===== src/rtl/reg_32_writeback_unit_pkg.sv =====
// Shared constants for the 32-entry register file write side.
// Widths here match the register file and decode stage.
package reg_32_writeback_unit_pkg;

    localparam int REG_32_WORD_LEN  = 32;
    localparam int REG_32_ADDR_LEN  = 5;
    localparam int REG_32_TOTALSIZE = 32;

endpackage


===== src/rtl/reg_32_wb_fifo.sv =====
// In-order sync FIFO; every slot, its valid bit and the tail
// pointer are visible so the owner can scan pending entries.
module reg_32_wb_fifo #(
    parameter int W     = 37,
    parameter int DEPTH = 4,
    localparam int PW   = $clog2(DEPTH),
    localparam int CW   = PW + 1
) (
    input  logic                    i_clk,
    input  logic                    i_rst_n,
    input  logic                    i_push,
    input  logic [W-1:0]            i_wdata,
    input  logic                    i_pop,
    output logic [W-1:0]            o_rdata,
    output logic [CW-1:0]           o_count,
    output logic                    o_full,
    output logic                    o_empty,
    output logic [DEPTH-1:0][W-1:0] o_mem,
    output logic [DEPTH-1:0]        o_valid,
    output logic [PW-1:0]           o_tail
);

    logic [DEPTH-1:0][W-1:0] mem_q, mem_d;
    logic [DEPTH-1:0]        valid_q, valid_d;
    logic [PW-1:0]           head_q, head_d;
    logic [PW-1:0]           tail_q, tail_d;
    logic [CW-1:0]           count_q, count_d;
    logic                    do_push;
    logic                    do_pop;

    assign o_full  = (count_q == CW'(DEPTH));
    assign o_empty = (count_q == '0);
    assign do_push = i_push && !o_full;
    assign do_pop  = i_pop && !o_empty;

    // Next-state: slot write, pointer advance, occupancy tracking.
    always_comb begin
        mem_d   = mem_q;
        valid_d = valid_q;
        head_d  = head_q;
        tail_d  = tail_q;
        count_d = count_q;
        if (do_pop) begin
            valid_d[head_q] = 1'b0;
            head_d          = head_q + 1'b1;
        end
        if (do_push) begin
            mem_d[tail_q]   = i_wdata;
            valid_d[tail_q] = 1'b1;
            tail_d          = tail_q + 1'b1;
        end
        count_d = count_q + CW'(do_push) - CW'(do_pop);
    end

    // State registers; reset empties the queue.
    always_ff @(posedge i_clk) begin
        if (!i_rst_n) begin
            mem_q   <= '0;
            valid_q <= '0;
            head_q  <= '0;
            tail_q  <= '0;
            count_q <= '0;
        end else begin
            mem_q   <= mem_d;
            valid_q <= valid_d;
            head_q  <= head_d;
            tail_q  <= tail_d;
            count_q <= count_d;
        end
    end

    assign o_rdata = mem_q[head_q];
    assign o_count = count_q;
    assign o_mem   = mem_q;
    assign o_valid = valid_q;
    assign o_tail  = tail_q;

endmodule


===== src/rtl/reg_32_writeback_unit.sv =====
// Write-side front end of the register file: arbitrates ALU/load
// results into a FIFO, drains one write per cycle, exposes hazards.
module reg_32_writeback_unit
    import reg_32_writeback_unit_pkg::*;
#(
    parameter int WORD_LEN   = REG_32_WORD_LEN,
    parameter int ADDR_LEN   = REG_32_ADDR_LEN,
    parameter int FIFO_DEPTH = 4,
    localparam int PW        = $clog2(FIFO_DEPTH),
    localparam int CW        = PW + 1,
    localparam int NREG      = 2 ** ADDR_LEN,
    localparam int EW        = ADDR_LEN + WORD_LEN
) (
    input  logic                i_sys_clk,
    input  logic                i_sys_rst_n,
    input  logic                i_alu_valid,
    output logic                o_alu_ready,
    input  logic [ADDR_LEN-1:0] i_alu_addr,
    input  logic [WORD_LEN-1:0] i_alu_data,
    input  logic                i_ld_valid,
    output logic                o_ld_ready,
    input  logic [ADDR_LEN-1:0] i_ld_addr,
    input  logic [WORD_LEN-1:0] i_ld_data,
    input  logic                i_wb_hold,
    output logic [ADDR_LEN-1:0] o_dest_addr,
    output logic [WORD_LEN-1:0] o_dest_write_val,
    output logic                o_dest_write_en,
    output logic [CW-1:0]       o_fifo_count,
    output logic [NREG-1:0]     o_pending_mask,
    input  logic [ADDR_LEN-1:0] i_query_addr,
    output logic                o_query_hit,
    output logic [WORD_LEN-1:0] o_query_data
);

    logic                         fifo_full;
    logic                         fifo_empty;
    logic [EW-1:0]                fifo_head;
    logic [FIFO_DEPTH-1:0][EW-1:0] fifo_mem;
    logic [FIFO_DEPTH-1:0]        fifo_valid;
    logic [PW-1:0]                fifo_tail;

    logic                ld_fire;
    logic                alu_fire;
    logic [ADDR_LEN-1:0] in_addr;
    logic [WORD_LEN-1:0] in_data;
    logic                push;
    logic                pop;

    logic [ADDR_LEN-1:0] addr_q, addr_d;
    logic [WORD_LEN-1:0] val_q, val_d;
    logic                en_q, en_d;

    logic [PW-1:0]       q_idx;
    logic [ADDR_LEN-1:0] e_addr;

    // Load has fixed priority; ALU only accepted when load is idle.
    assign o_ld_ready  = !fifo_full;
    assign o_alu_ready = !fifo_full && !i_ld_valid;
    assign ld_fire     = i_ld_valid && o_ld_ready;
    assign alu_fire    = i_alu_valid && o_alu_ready;
    assign in_addr     = ld_fire ? i_ld_addr : i_alu_addr;
    assign in_data     = ld_fire ? i_ld_data : i_alu_data;

    // Writes to r0 are acknowledged but dropped.
    assign push = (ld_fire || alu_fire) && (in_addr != '0);
    assign pop  = !i_wb_hold && !fifo_empty;

    reg_32_wb_fifo #(
        .W     (EW),
        .DEPTH (FIFO_DEPTH)
    ) u_fifo (
        .i_clk   (i_sys_clk),
        .i_rst_n (i_sys_rst_n),
        .i_push  (push),
        .i_wdata ({in_addr, in_data}),
        .i_pop   (pop),
        .o_rdata (fifo_head),
        .o_count (o_fifo_count),
        .o_full  (fifo_full),
        .o_empty (fifo_empty),
        .o_mem   (fifo_mem),
        .o_valid (fifo_valid),
        .o_tail  (fifo_tail)
    );

    // Output stage: load head on pop, otherwise hold addr/value.
    always_comb begin
        en_d   = pop;
        addr_d = addr_q;
        val_d  = val_q;
        if (pop) begin
            addr_d = fifo_head[EW-1 -: ADDR_LEN];
            val_d  = fifo_head[WORD_LEN-1:0];
        end
    end

    // Output register file-port drive.
    always_ff @(posedge i_sys_clk) begin
        if (!i_sys_rst_n) begin
            en_q   <= 1'b0;
            addr_q <= '0;
            val_q  <= '0;
        end else begin
            en_q   <= en_d;
            addr_q <= addr_d;
            val_q  <= val_d;
        end
    end

    assign o_dest_write_en  = en_q;
    assign o_dest_addr      = addr_q;
    assign o_dest_write_val = val_q;

    // Pending mask: every buffered destination plus the in-flight write.
    always_comb begin
        o_pending_mask = '0;
        if (en_q) begin
            o_pending_mask[addr_q] = 1'b1;
        end
        for (int i = 0; i < FIFO_DEPTH; i++) begin
            if (fifo_valid[i]) begin
                o_pending_mask[fifo_mem[i][EW-1 -: ADDR_LEN]] = 1'b1;
            end
        end
        o_pending_mask[0] = 1'b0;
    end

    // Forwarding lookup: newest match wins, output stage is the fallback.
    always_comb begin
        o_query_hit  = 1'b0;
        o_query_data = '0;
        q_idx        = '0;
        e_addr       = '0;
        if (en_q && (addr_q == i_query_addr)) begin
            o_query_hit  = 1'b1;
            o_query_data = val_q;
        end
        for (int k = FIFO_DEPTH - 1; k >= 0; k--) begin
            q_idx  = fifo_tail - PW'(k + 1);
            e_addr = fifo_mem[q_idx][EW-1 -: ADDR_LEN];
            if ((CW'(k) < o_fifo_count) && (e_addr == i_query_addr)) begin
                o_query_hit  = 1'b1;
                o_query_data = fifo_mem[q_idx][WORD_LEN-1:0];
            end
        end
        if (i_query_addr == '0) begin
            o_query_hit  = 1'b0;
            o_query_data = '0;
        end
    end

endmodule


===== config.mk =====
export PLATFORM = asap7
export DESIGN_NAME = reg_32_writeback_unit
export DESIGN_NICKNAME = d
export VERILOG_FILES = /design/src/rtl/reg_32_writeback_unit_pkg.sv /design/src/rtl/reg_32_wb_fifo.sv /design/src/rtl/reg_32_writeback_unit.sv
export SDC_FILE = /design/constraint.sdc
export NUM_CORES = 1
export LEC_CHECK = 0
export BUFFER_PORTS_ARGS = -buffer_cell BUFx2_ASAP7_75t_R
export CAP_MARGIN = 20
export CORE_MARGIN = 1.2
export CORE_UTILIZATION = 35
export CORNER = BC
export DETAILED_ROUTE_END_ITERATION = 6
export PLACE_DENSITY = 0.66
export SYNTH_ARGS = -nofsm -noshare
export SYNTH_HDL_FRONTEND = slang
export SYNTH_SLANG_ARGS = --single-unit

===== constraint.sdc =====
# times in ps, capacitances in fF
create_clock -name i_sys_clk -period 744 [get_ports i_sys_clk]
set_input_delay 37.2 -clock i_sys_clk [delete_from_list [all_inputs] [get_ports i_sys_clk]]
set_output_delay 37.2 -clock i_sys_clk [all_outputs]
set_load 1 [all_outputs]

==> impl_metrics.csv, run 1 <==
group,metric,value,unit
outcome,outcome,"finished, final reports clean",
route,vias,21600,
critical_path,critPathMaxStageDelay,101,ps
synthesis,yosysTopAreaCellShare,23.1,%
pwr,powerDensity,10900,nW/um2
sta,fin_crit_sh,86.7,%
critical_path,cpMostUsedCell,"OR3x1",
cts,cts-buffers-inserted,17,
route,drt-vias-per-instance,8.88,
critical_path,r2r_cells,6,
cts,clock-sinks,197,
global_route,track_usage,9.99,%
critical_path,crit_type,"reg2out",
sta,min_period,645,ps
route,wl_m2,2550,um
cts,cts_resized,0,
worst_hold_path,hp-start,"i_ld_data[9]",
cts,cts_buffer_depth,2,
pwr,vdd.ir_drop.worst,3.58,mV
cts,path_clk_slew,14,ps
critical_path,r2r_start,"u_fifo.o_tail[1]",
cts,clk_latency,62,ps
final_layout,finalInstanceArea,265,um2
place,port_buffers,190,
cts,cts_hold_buffers,0,
critical_path,endpoint,"o_query_data[20]",
sta,hold_viol,0,
cts,cts_tree,"built",
final_layout,antenna_cells,0,
route,wl_m3,3710,um
synthesis,yosys.area.top_type,"DFFHQNx1",
synthesis,ys_types,40,
floorplanning,start_util,35.4,%
sta,worstMarginPinSlew,258,ps
final_layout,finalNetCount,2263,
route,finalWirelength,7240,um
route,route.detailed.drc,0,
place,placed_area,255,um2
route,drt_iter0_markers,624,
global_route,grt_max_degree,116,
floorplanning,dieArea,845,um2
route,drt-wirelength-per-cell,2.97,um
global_route,grt_pass1_wl,10600,um
synthesis,synthArstFlopShare,0,%
cts,cts-root-buf,"BUFx8",
sta,relSlewSlack,19.2,%
final_layout,multi_input_area,166,um2
synthesis,ys_top_cells_by_area,"DFFHQNx1, OA211x2, NAND2x1, BUFx2, AO21x1",
route,postRouteAntennaNets,0,
synthesis,synthCells,2174,
floorplanning,die_w,29.1,um
cts,htreeDepth,4,
final_layout,fillers,3278,
critical_path,worstPathCellList,"INVx3, BUFx3, OR3x1, AND3x1, AND4x2, AOI221x1, OR3x1, AO32x1, BUFx2",
sta,slew_violations,0,
synthesis,synthFlopType,"DFFHQNx1",
sta,finClkSkew,4.67,ps
synthesis,yosys_warnings,1,
sta,max_freq,1550,MHz
floorplanning,io_pins,192,
critical_path,r2r_slack,254,ps
synthesis,synth_area,249,um2
critical_path,crit_slowest_cell,"AND4x2",
synthesis,syn_nets,2259,
critical_path,cp-start-kind,"register",
sta,rsz0062_at_grt,"false",
place,routabilityCongestion,0.583,
worst_hold_path,min_path_type,"in2reg",
critical_path,cp.required,707,ps
floorplanning,die_h,29.1,um
floorplanning,core_area,703,um2
global_route,gr-total-overflow,0,
sta,finalSetupViolCount,0,
critical_path,reg2reg_to,"u_fifo.o_mem[62]",
final_layout,seqCellArea,57.5,um2
job,cap_violations,0,
route,dr.pass1.iters,4,
floorplanning,rows,98,
final_layout,areaGrowthSynthToFinish,6.49,%
critical_path,startpoint,"u_fifo.o_tail[1]",
sta,setup_tns,0,ps
place,hpwl,4680,um
cts,post-cts-setup-buffer-count,0,
synthesis,synth_seq_area_share,23.1,%
critical_path,cp_max_fo,79,
global_route,grt_pass1_vias,19100,
synthesis,ys_ff_latch,197,
critical_path,cp-end-kind,"primary output",
pwr,p_leak,184,nW
route,wl_m4,767,um
final_layout,drive_gt1_share,45.1,%
critical_path,crit_arrival,608,ps
synthesis,synth.avg_cell_area,0.114,um2
## placed cells by master (no fill, tap or decap), types with 5 or more instances in the layout
cell type,Yosys,routed
AO32x1,32,32
AO22x1,23,23
OAI21x1,8,8
NOR2x1,19,19
AND3x1,59,59
OR3x1,93,90
BUFx16f,0,17
OA211x2,446,446
NAND2x1,335,335
DFFHQNx1,197,194
AND4x1,10,9
INVx1,173,172
OR4x1,6,6
AO221x1,36,36
AND2x2,80,80
BUFx2,205,190
AOI221x1,33,33
BUFx24,0,5
XNOR2x2,15,15
OA21x2,112,112
AO21x1,138,138
AOI211x1,34,34
BUFx3,18,17
OR2x2,72,72
## worst min path at each step
stage                              to  cells after the start
floorplan           u_fifo.o_valid[0]                      2
global placement    u_fifo.o_valid[2]                      2
detailed placement  u_fifo.o_valid[0]                      2
CTS                  u_fifo.o_mem[83]                      3
global route         u_fifo.o_mem[82]                      3
finish               u_fifo.o_mem[83]                      3
## area by class of cell
class / count / share of cell area [%]
multi-input combinational: 1574 / 62.8
sequential: 197 / 21.7
tie: 1 / 0.0165
clock buffer: 26 / 3.08
tap: 246 / 2.71
inverter: 174 / 2.89
timing repair buffer: 213 / 6.32
clock inverter: 6 / 0.473
## cell usage after synthesis, drive strengths merged, types with 2 or more instances
cell	number
AO21	138
AOI221	33
AO211	2
DFFHQN	197
AO32	32
NOR2	19
XNOR2	17
OA211	446
BUF	228
AND3	59
AOI21	3
AO221	36
OA21	112
AND4	10
NAND3	2
OR2	72
OAI21	8
AO22	23
AOI211	34
AND2	81
INV	174
OR5	3
XOR2	4
OR3	93
OR4	6
NAND2	336
## metal layers
layer	global-route usage, %	up-vias	part of all wire (%)
M1	-	7913	-
M2	22.0	11900	35
M3	21.5	1630	51
M4	2.33	232	11
M5	2.44	0	3.0
M6	0	0	0
M7	0	-	0
## sequential cells by signal, indices dropped and copies added (netlist names)
signal and count:
u_fifo.o_mem 148, o_dest_write_val 32, o_dest_addr 5, u_fifo.o_valid 4
u_fifo.o_count 3, u_fifo.head_q 2, u_fifo.o_tail 2, o_dest_write_en 1
## metrics by stage
stage	hold WS [ps]	total power, W	std cells	setup slack (ps)	util (%)
4_1_cts	8.26	0.00287	2436	118	37.6
2_1_floorplan	47.2	0.00216	2174	435	-
5_1_grt	10.2	0.00298	2437	74.5	37.7
6_report	11.5	0.00289	2437	98.9	37.7
3_3_place_gp	48.6	0.00235	2400	192	36.2
3_5_place_dp	49.4	0.00237	2404	186	36.3
## report_power, final
part           internal (W)  switching, W  total (W)
registers          0.000597      0.000180   0.000777
logic              0.000829      0.000777    0.00161
clock network      0.000324      0.000183   0.000507
## critical path: cells and delay by family, from the launching register on
| family | cells | cell delay [ps] |
|---|---|---|
| AOI/OAI and AO/OA | 2 | 55 |
| and+or+nand+nor | 4 | 165 |
| DFF | 1 | 99 |
| buffers and inverters | 3 | 154 |
## logic make-up (layout without fill, tap and decap cells)
kind of cell	Yosys count	in the layout	synth area share, %
compound gates	870	870	41.2
fa+ha+maj	1	1	0.0820
flops	197	197	23.1
simple gates	682	682	24.2
buf+inv	402	419	10.0
other cells	1	1	0.0176
xor+xnor	21	21	1.37
Power figures use the tool's default switching activity.
==> run 2: changes to the inputs <==
ABC_AREA = 1   (was default)
==> impl_metrics.csv, run 2 <==
group,metric,value,unit
critical_path,cp-end-kind,"primary output",
sta,rsz0062_at_grt,"false",
worst_hold_path,hold_depth,4,
critical_path,critPathMaxStageDelay,97,ps
worst_hold_path,hp-start,"i_wb_hold",
floorplanning,io_pins,192,
cts,path_clk_slew,12,ps
final_layout,areaGrowthSynthToFinish,4.76,%
synthesis,synth-compound-area-share,41.5,%
critical_path,critPathTopFamily,"buffers and inverters",
floorplanning,die_h,31.2,um
synthesis,synthFlopType,"DFFHQNx1",
sta,min_period,697,ps
outcome,outcome,"finished, violations left",
cts,cts-root-buf,"BUFx8",
final_layout,largest_reg_flops,148,
route,finalWirelength,8160,um
pwr,powerDensity,9270,nW/um2
cts,cts_hold_buffers,2,
route,wl_m4,873,um
synthesis,synthArstFlopShare,0,%
sta,hold_viol,0,
pwr,vdd.ir_drop.worst,5.85,mV
critical_path,cpMostUsedCell,"AOI21x1",
global_route,grt_pass1_vias,20300,
cts,post-cts-setup-buffer-count,0,
sta,relSlewSlack,-19.5,%
final_layout,most-common-layout-cells,"AO21x1, OAI21x1, INVx1",
sta,setup_tns,0,ps
cts,cts-buffers-inserted,17,
final_layout,antenna_cells,0,
synthesis,synth.avg_cell_area,0.113,um2
critical_path,cp-start-kind,"register",
global_route,gr-total-overflow,0,
cts,cts_buffer_depth,2,
synthesis,yosys.area_share.simple,27.2,%
route,drt-wirelength-per-cell,2.85,um
synthesis,yosysMostFrequentCell,"AO21x1",
synthesis,synthCells,2576,
route,dr.pass1.iters,4,
synthesis,synth_seq_area_share,19.8,%
critical_path,reg2reg_to,"u_fifo.o_mem[131]",
final_layout,finalNetCount,2666,
place,port_buffers,190,
critical_path,cp.required,707,ps
cts,cts_resized,0,
critical_path,crit_slowest_cell,"INVx2",
global_route,grt_pass1_wl,11900,um
sta,finalSetupViolCount,0,
pwr,p_total,0.00282,W
synthesis,synth_area,291,um2
route,wl_m3,4090,um
worst_hold_path,min_path_type,"in2reg",
route,vias,23200,
critical_path,crit_type,"reg2out",
synthesis,yosys.area.top_type,"DFFHQNx1",
sta,slew_violations,67,
pwr,p_leak,194,nW
synthesis,yosys-top-cells-count,"AO21x1, OAI21x1, INVx1, NOR2x1, AOI21x1",
cts,clk_latency,67,ps
global_route,track_usage,9.90,%
cts,clock-sinks,197,
worst_hold_path,whs_endpoint,"o_dest_write_en",
route,route.detailed.drc,0,
place,hpwl,5280,um
global_route,grt_max_degree,129,
sta,whs,11.9,ps
route,drt_iter0_markers,405,
synthesis,synth_fa_ha_area_share,0.0702,%
synthesis,syn_nets,2661,
sta,worstMarginPinSlew,383,ps
critical_path,path_depth,13,
floorplanning,die_w,31.2,um
cts,htreeDepth,4,
critical_path,r2r_cells,12,
route,wl_m2,3020,um
floorplanning,core_area,822,um2
synthesis,synth_comb_area_leader,"compound AO/OA/AOI/OAI gates",
critical_path,r2r_start,"u_fifo.o_count[1]",
route,postRouteAntennaNets,0,
sta,fin_crit_sh,93.7,%
route,drt-vias-per-instance,8.13,
synthesis,ys_top_cells_by_area,"DFFHQNx1, OAI21x1, AO21x1, AOI21x1, NAND3x1",
critical_path,path_buf_inv,4,
place,routabilityCongestion,0.567,
sta,finClkSkew,11.6,ps
critical_path,cp_max_fo,105,
floorplanning,start_util,35.4,%
synthesis,ys_types,33,
critical_path,r2r_slack,156,ps
critical_path,worstPathCellList,"BUFx6f, NAND2x1, AOI21x1, NOR2x1, XOR2x2, NOR2x1, BUFx3, INVx2, OAI21x1, AOI21x1, OAI21x1, AOI21x1, BUFx2",
outcome,violations,"slew limit",
synthesis,ys_ff_latch,197,
sta,max_freq,1430,MHz
synthesis,yosysTopAreaCellShare,19.8,%
floorplanning,rows,106,
cts,cts_tree,"built",
final_layout,drive_gt1_share,17.2,%
critical_path,crit_arrival,660,ps
final_layout,layout_commonest_cell,"AO21x1",
synthesis,synth_xor_area_share,0.717,%
synthesis,yosys_warnings,1,
job,cap_violations,0,
floorplanning,dieArea,975,um2
[run 2: cell types whose count changed in the layout (fill, tap and decap cells not counted), moves of 146 or more]
| cell | delta |
|---|---|
| OAI21x1 | +295 |
| AO21x1 | +256 |
| NAND2x1 | -219 |
| NAND3x1 | +146 |
| NOR2x1 | +225 |
| AOI21x1 | +241 |
| OA211x2 | -446 |
[run 2: layout make-up]
| type | count | area [um2] |
|---|---|---|
| multi-input combinational | 1879 | 202 |
| tie | 1 | 0.0437 |
| clock buffer | 21 | 6.53 |
| timing repair buffer | 222 | 17.3 |
| clock inverter | 10 | 1.21 |
| sequential | 197 | 57.5 |
| inverter | 263 | 11.7 |
| fill | 4175 | 518 |
| tap | 266 | 7.76 |
[run 2: tightest hold or removal path: cells and delay by family]
| family | cells | cell delay (ps) |
|---|---|---|
| buffers and inverters | 3 | 32 |
| and+or+nand+nor | 1 | 14 |
[run 2: cells by family (layout without fill, tap and decap cells)]
group | after synthesis | in the layout
AO/OA/AOI/OAI | 1088 | 1088
adder cells (fa/ha/maj) | 1 | 1
other | 1 | 1
buffers and inverters | 499 | 516
flip-flops | 197 | 197
AND/OR/NAND/NOR | 777 | 777
XOR/XNOR | 13 | 13
[run 2: worst max-delay path by stage]
| stage | startpoint | endpoint | slack [ps] |
|---|---|---|---|
| 2_1_floorplan | u_fifo.o_count[1] | u_fifo.o_count[2] | 440 |
| 3_3_place_gp | u_fifo.o_count[1] | u_fifo.o_tail[1] | 184 |
| 3_5_place_dp | u_fifo.o_count[1] | u_fifo.o_mem[120] | 178 |
| 4_1_cts | u_fifo.o_tail[1] | o_query_data[17] | 121 |
| 5_1_grt | u_fifo.o_tail[0] | o_query_data[15] | 77 |
| 6_report | u_fifo.o_tail[0] | o_query_data[15] | 47 |
[run 2: stage by stage]
stage	setup slack (ps)	util [%]	instances	instance area (um2)
2_1_floorplan	440	-	2576	291
3_3_place_gp	184	36.0	2825	296
3_5_place_dp	178	36.0	2825	296
4_1_cts	121	37.0	2858	304
5_1_grt	76.9	37.0	2859	305
6_report	46.8	37.0	2859	305
[run 2: power breakdown]
group	total [W]	internal (W)	switching (W)
logic	0.00176	0.000644	0.00112
registers	0.000611	0.000534	0.0000775
clock network	0.000451	0.000264	0.000187
total	0.00282	0.00144	0.00138
[run 2: metal layers]
metal	part of all wire [%]	GRT usage, %	vias up
M5	2.1	1.62	0
M2	37	22.5	12800
M7	0	0	-
M6	0	0	0
M1	-	-	8815
M3	50	21.0	1429
M4	11	2.58	164
==> run 3: changes to the inputs <==
--- a/config.mk
+++ b/config.mk
@@ -9,3 +9,3 @@
 export BUFFER_PORTS_ARGS = -buffer_cell BUFx2_ASAP7_75t_R
-export CAP_MARGIN = 20
+export CAP_MARGIN = 5
 export CORE_MARGIN = 1.2
==> constraint.sdc (replaced) <==
# times in ps, capacitances in fF
create_clock -name i_sys_clk -period 744 [get_ports i_sys_clk]
set_input_delay 111.6 -clock i_sys_clk [delete_from_list [all_inputs] [get_ports i_sys_clk]]
set_output_delay 111.6 -clock i_sys_clk [all_outputs]
set_load 1 [all_outputs]
==> impl_metrics.csv, run 3 (same netlist as run 2, synthesis figures left out) <==
group,metric,value,unit
place,port_buffers,190,
global_route,track_usage,10.1,%
route,route.detailed.drc,0,
sta,finClkSkew,7.97,ps
cts,cts_resized,0,
pwr,p_clk_share,16.2,%
global_route,grt_max_degree,97,
critical_path,cp-end-kind,"primary output",
critical_path,cp-start-kind,"register",
route,postRouteAntennaNets,0,
pwr,vdd.ir_drop.worst,3.86,mV
pwr,swShare,48.9,%
pwr,comb_power_share,61.9,%
pwr,intPower,0.00144,W
final_layout,finalNetCount,2673,
pwr,p_total,0.00282,W
final_layout,antenna_cells,0,
route,drt-vias-per-instance,8.21,
final_layout,layout_commonest_cell,"AO21x1",
cts,cts_hold_buffers,0,
route,drt_iter0_markers,431,
cts,cts_buffer_depth,2,
critical_path,cp.required,632,ps
pwr,p_sw,0.00138,W
floorplanning,die_w,31.2,um
cts,clk_latency,65,ps
sta,hold_viol,0,
route,drt-wirelength-per-cell,2.90,um
floorplanning,start_util,35.4,%
final_layout,drive_gt1_share,17.5,%
floorplanning,dieArea,975,um2
floorplanning,core_area,822,um2
pwr,powerDensity,9260,nW/um2
sta,finalWorstSetupSlack,108,ps
final_layout,finalInstanceArea,305,um2
place,routabilityCongestion,0.571,
floorplanning,rows,106,
cts,cts-root-buf,"BUFx8",
final_layout,fillers,4115,
sta,relSlewSlack,20.4,%
sta,worstMarginPinSlew,255,ps
critical_path,crit_type,"reg2out",
place,hpwl,5410,um
global_route,gr-total-overflow,0,
final_layout,areaGrowthSynthToFinish,4.93,%
cts,cts-buffers-inserted,17,
final_layout,largest_reg_flops,148,
route,dr.pass1.iters,4,
pwr,p_leak,195,nW
sta,setup_tns,0,ps
sta,min_period,636,ps
route,wl_m2,3090,um
final_layout,most-common-layout-cells,"AO21x1, OAI21x1, INVx1",
cts,htreeDepth,4,
sta,fin_crit_sh,85.4,%
cts,clock-sinks,197,
cts,cts_tree,"built",
global_route,grt_pass1_vias,20600,
sta,rsz0062_at_grt,"false",
global_route,grt_pass1_wl,12100,um
job,cap_violations,0,
pwr,seq_power_share,21.9,%
sta,slew_violations,0,
cts,post-cts-setup-buffer-count,0,
critical_path,cp_max_fo,36,
floorplanning,io_pins,192,
sta,finalSetupViolCount,0,
floorplanning,die_h,31.2,um
place,pre_cts_slack,127,ps
critical_path,r2r_slack,201,ps
worst_hold_path,min_path_type,"reg2reg",
route,wl_m3,4060,um
route,vias,23500,
critical_path,crit_arrival,524,ps
cts,path_clk_slew,12,ps
route,wl_m4,1000,um
outcome,outcome,"finished, final reports clean",
route,finalWirelength,8310,um
place,placed_area,297,um2
sta,max_freq,1570,MHz
run 3: worst max-delay path: stages, from the launching register on:
cell      delay (ps)
DFFHQNx3          82
INVx2             73
NOR2x1            20
NOR2x1            15
NAND2x1            9
NAND2x1           13
XOR2x2            25
NOR2x1            12
INVx1              9
NOR2x1            63
BUFx3             55
AOI21x1           19
OAI21x1           10
AOI21x1           12
BUFx2             19
run 3: power groups by stage:
stage	combinational [W]	sequential, W	clock (W)
2_1_floorplan	0.00159	0.000595	0
5_1_grt	0.00182	0.000622	0.000473
4_1_cts	0.00174	0.000617	0.000460
3_5_place_dp	0.00174	0.000630	0
6_report	0.00175	0.000618	0.000459
3_3_place_gp	0.00173	0.000630	0
run 3: path summary, 6_finish.rpt:
| check | cells past startpoint | to | start |
|---|---|---|---|
| hold reg to reg | 3 | u_fifo.o_mem[42] | u_fifo.o_mem[42] |
| hold / removal | 3 | u_fifo.o_mem[42] | u_fifo.o_mem[42] |
| setup / recovery | 14 | o_query_data[2] | u_fifo.o_tail[0] |
| setup reg to reg | 11 | u_fifo.o_mem[90] | u_fifo.o_count[1] |
run 3: area by class of cell:
cell class | instances | area (um2) | area share (%)
inverter | 263 | 11.7 | 3.84
multi-input combinational | 1879 | 202 | 66.4
timing repair buffer | 229 | 17.8 | 5.85
tap | 266 | 7.76 | 2.54
clock inverter | 2 | 0.219 | 0.0717
tie | 1 | 0.0437 | 0.0143
clock buffer | 30 | 7.48 | 2.45
sequential | 197 | 57.5 | 18.8
run 3: layer usage:
layer | track usage, % | vias up | share of wire, %
M1 | - | 8831 | -
M2 | 23.2 | 12900 | 37
M3 | 20.7 | 1564 | 49
M4 | 3.38 | 183 | 12
M5 | 1.63 | 4 | 1.9
M6 | 0 | 0 | 0.024
M7 | 0 | - | 0
run 3: stage by stage:
stage,hold WS (ps),std cells,utilization (%)
finish,48.6,2867,37.1
global route,50.3,2867,37.1
CTS,48.1,2867,37.1
detailed placement,47.8,2835,36.2
global placement,47.6,2835,36.2
floorplan,44.4,2576,-
